File: src/rtl/draw_cmd_sequencer.sv
// Line-primitive sequencer: walks a start/length/direction command pixel by
// pixel and issues RGB444 framebuffer writes on the 800-pixel-pitch VGA map.
module draw_cmd_sequencer #(
  parameter int unsigned H_MIN      = 144,
  parameter int unsigned H_MAX      = 783,
  parameter int unsigned V_MIN      = 35,
  parameter int unsigned V_MAX      = 514,
  parameter int unsigned LINE_PITCH = 800,
  parameter int unsigned LEN_W      = 10
) (
  input  logic             clk,
  input  logic             rst,
  input  logic             cmd_valid,
  output logic             cmd_ready,
  input  logic [1:0]       cmd_type,
  input  logic [15:0]      cmd_x0,
  input  logic [15:0]      cmd_y0,
  input  logic [LEN_W-1:0] cmd_len,
  input  logic [2:0]       cmd_color,
  output logic             fb_we,
  output logic [18:0]      fb_addr,
  output logic [11:0]      fb_data,
  input  logic             fb_ack,
  output logic             busy,
  output logic             done
);

  typedef enum logic [1:0] {
    S_IDLE,
    S_DRAW,
    S_DONE
  } state_t;

  state_t           r_state;
  state_t           w_state_nxt;
  logic [15:0]      r_cx;
  logic [15:0]      r_cy;
  logic [LEN_W-1:0] r_len;
  logic [LEN_W-1:0] r_cnt;
  logic [1:0]       r_type;
  logic [11:0]      r_color;
  logic [18:0]      r_addr;

  logic        w_accept;
  logic        w_in_win;
  logic        w_adv;
  logic        w_last;
  logic [15:0] w_nx;
  logic [15:0] w_ny;

  function automatic logic [11:0] decode_color(input logic [2:0] c);
    case (c)
      3'd1:    return 12'hF00;
      3'd2:    return 12'h0F0;
      3'd3:    return 12'h00F;
      3'd4:    return 12'hFFF;
      default: return 12'h000;
    endcase
  endfunction

  // Full-width product, then keep the low 19 bits of the RAM address.
  function automatic logic [18:0] pix_addr(input logic [15:0] x, input logic [15:0] y);
    logic [31:0] full;
    full = 32'(y) * 32'(LINE_PITCH) + 32'(x);
    return full[18:0];
  endfunction

  assign w_accept = (r_state == S_IDLE) && cmd_valid;

  // A coordinate that wrapped through 0/65535 lands outside these bounds, so it is clipped.
  assign w_in_win = (r_cx >= 16'(H_MIN)) && (r_cx <= 16'(H_MAX)) &&
                    (r_cy >= 16'(V_MIN)) && (r_cy <= 16'(V_MAX));

  // Clipped pixels retire after one cycle; visible ones wait for the RAM port.
  assign w_adv  = (r_state == S_DRAW) && (!w_in_win || fb_ack);
  assign w_last = ({1'b0, r_cnt} + 1'b1) == {1'b0, r_len};

  always_comb begin
    // NOTE: every signal written here gets a default first, so no path leaves it unassigned and no latch is inferred.
    w_nx = r_cx + 16'd1;
    w_ny = r_cy;
    case (r_type)
      2'd1: begin
        w_nx = r_cx;
        w_ny = r_cy + 16'd1;
      end
      2'd2: begin
        w_nx = r_cx - 16'd1;
        w_ny = r_cy + 16'd1;
      end
      2'd3: begin
        w_nx = r_cx + 16'd1;
        w_ny = r_cy + 16'd1;
      end
      default: ;
    endcase
  end

  always_comb begin
    w_state_nxt = r_state;
    case (r_state)
      S_IDLE: if (cmd_valid) w_state_nxt = (cmd_len != '0) ? S_DRAW : S_DONE;
      S_DRAW: if (w_adv && w_last) w_state_nxt = S_DONE;
      S_DONE: w_state_nxt = S_IDLE;
      default: w_state_nxt = S_IDLE;
    endcase
  end

  always_ff @(posedge clk) begin
    // NOTE: sequential state uses non-blocking assignments so every register samples pre-edge values.
    if (rst) r_state <= S_IDLE;
    else     r_state <= w_state_nxt;
  end

  always_ff @(posedge clk) begin
    // NOTE: all datapath registers are cleared by reset; there is no storage array here that would need to be left unreset.
    if (rst) begin
      r_cx    <= '0;
      r_cy    <= '0;
      r_len   <= '0;
      r_cnt   <= '0;
      r_type  <= '0;
      r_color <= '0;
      r_addr  <= '0;
    end else if (w_accept) begin
      r_cx    <= cmd_x0;
      r_cy    <= cmd_y0;
      r_len   <= cmd_len;
      r_cnt   <= '0;
      r_type  <= cmd_type;
      r_color <= decode_color(cmd_color);
      if (cmd_len != '0) r_addr <= pix_addr(cmd_x0, cmd_y0);
    end else if (w_adv) begin
      r_cx  <= w_nx;
      r_cy  <= w_ny;
      r_cnt <= r_cnt + 1'b1;
      // The final advance leaves the address of the last pixel on the bus.
      if (!w_last) r_addr <= pix_addr(w_nx, w_ny);
    end
  end

  assign cmd_ready = (r_state == S_IDLE);
  assign busy      = (r_state != S_IDLE);
  assign done      = (r_state == S_DONE);
  assign fb_we     = (r_state == S_DRAW) && w_in_win;
  assign fb_addr   = r_addr;
  assign fb_data   = r_color;

endmodule

File: config.mk
export PLATFORM = asap7
export DESIGN_NAME = draw_cmd_sequencer
export DESIGN_NICKNAME = d
export VERILOG_FILES = /design/src/rtl/draw_cmd_sequencer.sv
export SDC_FILE = /design/constraint.sdc
export NUM_CORES = 1
export LEC_CHECK = 0
export BUFFER_PORTS_ARGS = -buffer_cell BUFx2_ASAP7_75t_R
export CORE_MARGIN = 2
export CORE_UTILIZATION = 45
export CORNER = WC
export DETAILED_ROUTE_END_ITERATION = 7
export PLACE_DENSITY = 0.75
export SLEW_MARGIN = 15
export SYNTH_ARGS = -nofsm -noshare
export SYNTH_HDL_FRONTEND = slang
export SYNTH_SLANG_ARGS = --single-unit
File: constraint.sdc
# times in ps, capacitances in fF
create_clock -name clk -period 2210 [get_ports clk]
set_clock_uncertainty 20 [all_clocks]
set_input_delay 442 -clock clk [delete_from_list [all_inputs] [get_ports clk]]
set_output_delay 442 -clock clk [all_outputs]
set_load 5 [all_outputs]
* After elaboration in Yosys (flattened, before gate mapping)
Index checks and enable logic that the tools add are counted.
Word-level totals: input port bits 51, register bits 87, output and inout port bits 35, word-level logic and storage cells 67
Operators by class: order comparisons 4, add/sub/neg operators 7, muxes and demuxes 15, reductions and logical operators 17, equality and inequality tests 14, multiply operators 2
Operators by type and width (number):
- 16-bit two-way mux | 5
- 19-bit two-way mux | 4
- 12-bit case mux with 4 select lines | 1
- 19-bit by 16-bit adder with 19-bit output | 2
- 16-bit by 1-bit adder with 16-bit output (second input constant) | 2
- 16-bit by 10-bit <= comparator with 1-bit output (second input constant) | 2
- 16-bit by 5-bit multiplier with 14-bit output (second input constant) | 2
- 16-bit case mux with 2 select lines | 1
- 16-bit by 6-bit >= comparator with 1-bit output (second input constant) | 1
- 16-bit by 8-bit >= comparator with 1-bit output (second input constant) | 1
- 16-bit by 1-bit subtractor with 16-bit output (second input constant) | 1
- 10-bit by 1-bit adder with 11-bit output (second input constant) | 1
- 11-bit by 10-bit == test with 1-bit output | 1
- 10-bit by 1-bit adder with 10-bit output (second input constant) | 1
- 10-bit nonzero test | 1
- 1-bit logical AND | 7
- 2-bit == test (second input constant) | 3
- 3-bit by 2-bit == test with 1-bit output (second input constant) | 2
- 2-bit two-way mux | 3
- 2-bit by 1-bit == test with 1-bit output (second input constant) | 2
- 2-bit by 1-bit inequality test with 1-bit output (second input constant) | 2
- 2-bit inequality test (second input constant) | 2
- 2-bit case mux with 2 select lines | 1
- 2-bit nonzero test | 2
- 9 further kinds | 9

* Depth between registers and ports, before layout
Gate-level depths: netlist of run 1.
word-level depth 10, gate-level depth with buffers 22, mapped depth without buffers 20

* Least setup slack after synthesis of run 1
Ideal clock, no wire load.
kind in2reg, start input port cmd_y0[0], end register r_addr[17] (netlist: fb_addr[17]), cell stages on the path 21, path buffers 2, data arrival time 1319.8 ps, setup slack 862.2 ps, library setup time 7.9 ps, required time 2182.1 ps, cells stage by stage BUFx2 NOR2x1 XNOR2x2 XNOR2x2 FAx1 INVx1 FAx1 FAx1 INVx1 MAJx2 MAJx2 MAJx2 INVx1 FAx1 INVx1 OR3x1 XNOR2x2 AO21x1 AO221x1 OA211x2 BUFx6f
Between the ends: word-level cells in the longest chain between the ends 4
RTL lines:
- start, declared | line 17 | input logic [15:0] cmd_y0,
- 16-bit by 5-bit multiplier with 14-bit output | line 64 | full = 32'(y) * 32'(LINE_PITCH) + 32'(x);
- 19-bit by 16-bit adder with 19-bit output | line 64
- 19-bit two-way mux | line 132 | if (cmd_len != '0) r_addr <= pix_addr(cmd_x0, cmd_y0);
- 19-bit two-way mux | line 125 | end else if (w_accept) begin
- end signal, assigned | line 132
- end signal, assigned | line 138 | if (!w_last) r_addr <= pix_addr(w_nx, w_ny);
- end, declared | line 42 | logic [18:0] r_addr;
Every way passes these cells. The select of a mux whose other input is x is not followed. A chain may end at the register's enable or synchronous reset.

* Worst setup path after layout of run 1
start register r_type[1], end register r_addr[18] (netlist: fb_addr[18])
Between the ends: word-level cells in the longest chain between the ends 8, elaborated cells on any way between the ends 11, those cells by class add/sub: 1; mul: 1; eq/ne: 3; mux: 5; reduce/logical: 1
RTL lines:
- start, declared | line 40 | logic [1:0] r_type;
- start signal, assigned | line 130 | r_type <= cmd_type;
- 2-bit == test / 2-bit by 1-bit == test with 1-bit output (equally long branches) | line 82 | case (r_type)
- 3-bit OR reduction (no source line)
- 16-bit two-way mux
- 16-bit by 5-bit multiplier with 14-bit output | line 64
- 19-bit by 16-bit adder with 19-bit output (*) | line 64
- 19-bit two-way mux (*) | line 138
- 19-bit two-way mux (*) | line 133 | end else if (w_adv) begin
- 19-bit two-way mux (*) | line 125
Mark *: on every way between the ends. The rest lies on a longest branch, timed or not. The select of a mux whose other input is x is not followed.

==> results.md, run 1 <==
- Status: finished, final reports clean
- Final wirelength: 2.963 mm
- Rel. slew slack: 21.88%
- Final setup vio count: 0
- Reg2Reg Setup Slack: 834 ps
- Reg clk slew, reported paths: 40 ps
- Post-DP HPWL: 2.301 mm
- I/O pin cnt: 86
- Worst Path Required: 2266 ps
- Slew @ Worst Pin: 250.0 ps
- Largest net degree at the start of global routing: 44
- Routability congestion estimate: 0.6007
- FP Rows: 61
- M2 wire length: 1.094 mm
- ANT nets after route: 0
- DIE WIDTH: 20.89 um
- Post-synth cell types: 46
- # diodes: 0
- Hold Crit Start: fb_addr[8]
- Synth Instances: 1088
- Syn_nets: 1160
- Worst hold slack: 70.05 ps
- Layout overhead on the synthesized area: 3.213%
- RSZ-0062 raised after global routing: false
- Crit path kind: flop to flop
- CP Data Arrival Time: 1431 ps
- Final Cycle Share: 62.24%
- Clock buffer depth: 2
- #FFs+latches synth: 78
- Register area share after synthesis: 17.71%
- Hold depth: 1
- Die Ht: 20.89 um
- FF-to-FF End: fb_addr[18]
- # nets final: 1158
- DR pass1 iterations: 6
- Clk Latency, worst-skew pair: 97 ps
- H-Tree Depth: 3
- Core Util, Final: 47.92%
- Max Transition Viols Final: 0
- Routed wire length per instance: 2.443 um
- DR WL M3: 1.398 mm
- # hold bufs at CTS: 0
- Fin crit period: 1376 ps
- Post-CTS sizing: 0
- Inst Count DP: 1197
- CTS sink count: 78
- R2R depth: 21
- Crit. End Element: flop
- Beginning of the worst register-to-register path: r_type[1]
- CTS tree: built
- Wire length on M4: 382 um
- Via density: 8.128
- Inserted Clock Buffers: 9
- Final hold violation count: 0
- Core area: 276.6 um^2
- F_max: 0.7270 GHz
- Avg Cell Area, Syn: 0.1180 um^2
- VDD IR-drop max: 0.0003849 V
- Worst setup margin: 834.4 ps
- Vias in the first global route: 8347
- Post-Syn Area: 128.4 um^2
- Async SR Flop Fraction: 0%
- First-pass GRT wire length: 4.457 mm
- CTS root buffer: BUFx4
- Post-synth top flop: DFFHQNx1
- Startpoint class of the critical path: flop
- HP Class: flop to flop
- # port buffers: 85
- GRT Total Usage: 7.929%
- Worst Hold End: fb_addr[8]
- # DRC: 0
- Fillers: 1392
- GRT overflow: 0
- Worst-path maximum fanout: 22
- P per Cell Area: 1291 nW/um^2
- DR vias: 9859
- Most frequent cell after synthesis: INVx1
- Starting Density: 46.42%
- P_leak: 1521 nW
- Ratio of cells with drive above 1 in the final layout: 43.45%
- Die area: 436.5 um^2
- Postcts setup bufs: 0
- Synth warn: 1
- Main area contributors after synthesis: DFFHQNx1, XNOR2x2, BUFx2
- Largest area contributor in the netlist: DFFHQNx1
- Synth top area share: 17.71%
- Top cells by count, synth: INVx1, XNOR2x2, BUFx2, DFFHQNx1, NAND2x1
- Final setup TNS: 0 ps
- Post-route insts no fill: 1213
- Setup WS pre-CTS: 807.7 ps
- Max Cap Violations: 0
- DRT iter0 DRCs: 271
layer usage:
metal	GRT usage, %	vias to the layer above	part of all wire, %
M1	-	3659	-
M2	19.01	5375	37
M3	15.66	740	47
M4	2.052	81	13
M5	1.725	4	2.9
M6	0	0	0.067
M7	0	-	0
sequential cells by signal, summed over array words and instances (netlist names):
signal   count
fb_addr     19
fb_data      3
r_cnt       10
r_cx        16
r_cy        16
r_len       10
r_state      2
r_type       2
stage by stage:
step / total power [mW] / area (um^2)
floorplan: 0.1380 / 128.4
global placement: 0.1473 / 130.4
detailed placement: 0.1481 / 130.4
CTS: 0.1710 / 132.5
global route: 0.1768 / 132.5
finish: 0.1711 / 132.5
worst max-delay path by stage:
stage | cells past startpoint | startpoint | to | slack [ps]
2_1_floorplan | 21 | cmd_y0[0] | fb_addr[17] | 862
3_3_place_gp | 21 | cmd_y0[1] | fb_addr[18] | 818
3_5_place_dp | 21 | cmd_y0[1] | fb_addr[18] | 808
4_1_cts | 21 | r_type[1] | fb_addr[18] | 845
5_1_grt | 21 | r_type[1] | fb_addr[18] | 782
6_report | 21 | r_type[1] | fb_addr[18] | 834
report_power, final:
group / internal, mW / total, mW / switching [mW]
Sequential: 0.0393 / 0.0448 / 0.00523
Combinational: 0.0509 / 0.102 / 0.0502
Clock: 0.0110 / 0.0240 / 0.0130
Total: 0.101 / 0.171 / 0.0684
critical path, cell delays in order, from the launching register on:
cell and delay (ps):
DFFHQNx1 79, BUFx2 83, INVx1 110, NAND2x2 100
INVx2 81, FAx1 89, INVx1 47, AND2x2 46
AO22x1 44, NAND2x1 21, XNOR2x2 71, FAx1 67
FAx1 76, OR2x2 53, AO221x1 48, AO31x2 34
OA222x2 50, OA31x2 44, AO211x2 41, NAND2x1 39
AND5x1 69, AO211x2 38
placed cells by master (no fill, tap or decap), drive strengths merged, types with 16 or more instances in the layout:
cell,Yosys,layout
INV,107,111
BUF,107,105
XNOR2,100,100
DFFHQN,78,78
NAND2,66,66
OA21,59,59
AO21,56,56
AND3,56,56
NOR2,56,56
AND2,55,55
OA211,44,44
OR2,34,34
OR3,33,33
MAJ,32,32
XOR2,22,22
OAI21,21,21
FA,21,21
AO32,20,20
AND4,17,17
AOI21,16,16
logic make-up after synthesis:
family,Yosys count,synth area share (%)
simple gates,347,24.70
buf+inv,214,10.25
compound gates,274,25.41
flops,78,17.71
xor+xnor,122,15.32
fa+ha+maj,53,6.608
layout make-up:
class	instances	area (um^2)	share of cell area [%]
sequential	78	22.74	17.16
clock inverter	5	0.6707	0.5061
clock buffer	11	1.473	1.111
multi-input combinational	796	92.50	69.79
inverter	107	4.724	3.564
tap	122	3.558	2.684
timing repair buffer	94	6.867	5.182
Note: power is estimated with default switching activity, not from simulation.
==> run 2, diff against run 1 <==
Clock period 2210 ps to 1280 ps, I/O delays scaled along.
==> results.md, run 2 (synthesis results as in run 1) <==
- Status: finished, final reports clean
- # hold bufs at CTS: 0
- Highest metal used: M5
- FP Rows: 61
- # port buffers: 85
- Worst Path Required: 1338 ps
- Final hold violation count: 0
- CP max stage delay: 158 ps
- P_leak: 1532 nW
- ANT nets after route: 0
- # DRC: 0
- Postcts setup bufs: 0
- GRT Total Usage: 8.097%
- CTS root buffer: BUFx4
- DR pass1 iterations: 4
- Die Ht: 20.89 um
- Vias in the first global route: 8458
- DIE WIDTH: 20.89 um
- CP Data Arrival Time: 1215 ps
- Clock buffer depth: 2
- Reg clk slew, reported paths: 40 ps
- Core area: 276.6 um^2
- CTS tree: built
- HP Class: flop to flop
- Most frequent cells in the layout: INVx1, BUFx2, XNOR2x2
- Final setup vio count: 0
- Wire length on M4: 396 um
- Final Cycle Share: 90.39%
- Startpoint class of the critical path: flop
- First-pass GRT wire length: 4.546 mm
- Largest net degree at the start of global routing: 52
- Crit. End Element: flop
- Clk Latency, worst-skew pair: 100 ps
- Routed wire length per instance: 2.461 um
- Most common cell after layout, fill and taps aside: INVx1
- Max Transition Viols Final: 0
- Max reg flops: 19
- Starting Density: 46.42%
- H-Tree Depth: 3
- Worst path top cell family by delay: adder cells
- I/O pin cnt: 86
- Crit path kind: flop to flop
- Die area: 436.5 um^2
- Post-CTS sizing: 0
- DR WL M3: 1.415 mm
- CTS sink count: 78
- P per Cell Area: 2230 nW/um^2
- RSZ-0062 raised after global routing: false
- Rel. slew slack: 28.06%
- Total power: 0.2966 mW
- Worst-path cell chain: AO211x2 > XNOR2x2 > NOR2x1 > XNOR2x2 > FAx1 > FAx1 > XNOR2x2 > XNOR2x2 > AO21x1 > MAJx2 > OA31x2 > AO211x2 > NAND2x1 > AND5x1 > AO211x2
- Slew @ Worst Pin: 230.2 ps
- DRT iter0 DRCs: 285
- Post-DP HPWL: 2.339 mm
- Final setup TNS: 0 ps
- Inserted Clock Buffers: 9
- DR vias: 9789
- Worst-path maximum fanout: 10
- Worst path slowest cell: FAx1
- Ratio of cells with drive above 1 in the final layout: 43.70%
- Fin crit period: 1157 ps
- # nets final: 1163
- Max Cap Violations: 0
- Routability congestion estimate: 0.5998
- # diodes: 0
- Layout overhead on the synthesized area: 3.588%
- VDD IR-drop max: 0.0007552 V
- F_max: 0.8643 GHz
- GRT overflow: 0
- Final wirelength: 2.998 mm
- CP most frequent cell: XNOR2x2
- Via density: 8.037
- M2 wire length: 1.112 mm
- CP Buf/Inv Count: 0
==> run 2: cell count changes in the layout (fill, tap and decap cells not counted), sizes merged <==
cell | before | now
BUF | 105 | 111
INV | 111 | 110
==> run 2: final timing paths <==
check	startpoint	endpoint	slack (ps)	depth (start not counted)
worst max-delay path	r_type[0]	fb_addr[18]	123	15
worst min-delay path	fb_addr[5]	fb_addr[5]	71	1
worst max register to register	r_type[0]	fb_addr[18]	123	15
worst min register to register	fb_addr[5]	fb_addr[5]	71	1
==> run 2: layout make-up <==
cell class	instances	area, um^2
fillers	1436	143.6
multi-input cells	796	92.50
flip-flops and latches	78	22.74
repair buffers	99	7.246
inverters	107	4.724
well taps	122	3.558
clock buffers	12	1.633
clock inverters	4	0.6124
==> run 2: stage by stage <==
step                      util [%]  hold slack [ps]  area, um^2  instances  setup slack, ps
after floorplan                  -            62.47       128.4       1088            118.2
after detailed placement     47.28            71.13       130.8       1202            61.83
final                        48.09            70.76       133.0       1218            123.0
after global placement       47.28            71.53       130.8       1202            78.33
after global routing         48.09            75.74       133.0       1218            94.49
after CTS                    48.09            70.82       133.0       1218            130.7
==> run 2: routing by layer <==
metal	vias up	track usage, %
M5	0	1.577
M7	-	0
M1	3672	-
M2	5314	19.65
M3	709	15.82
M4	94	2.231
M6	0	0
==> run 2: power by group <==
group	internal (mW)	switching [mW]
Clock	0.0208	0.0225
Combinational	0.0882	0.0861
Sequential	0.0679	0.00958
Total	0.177	0.118
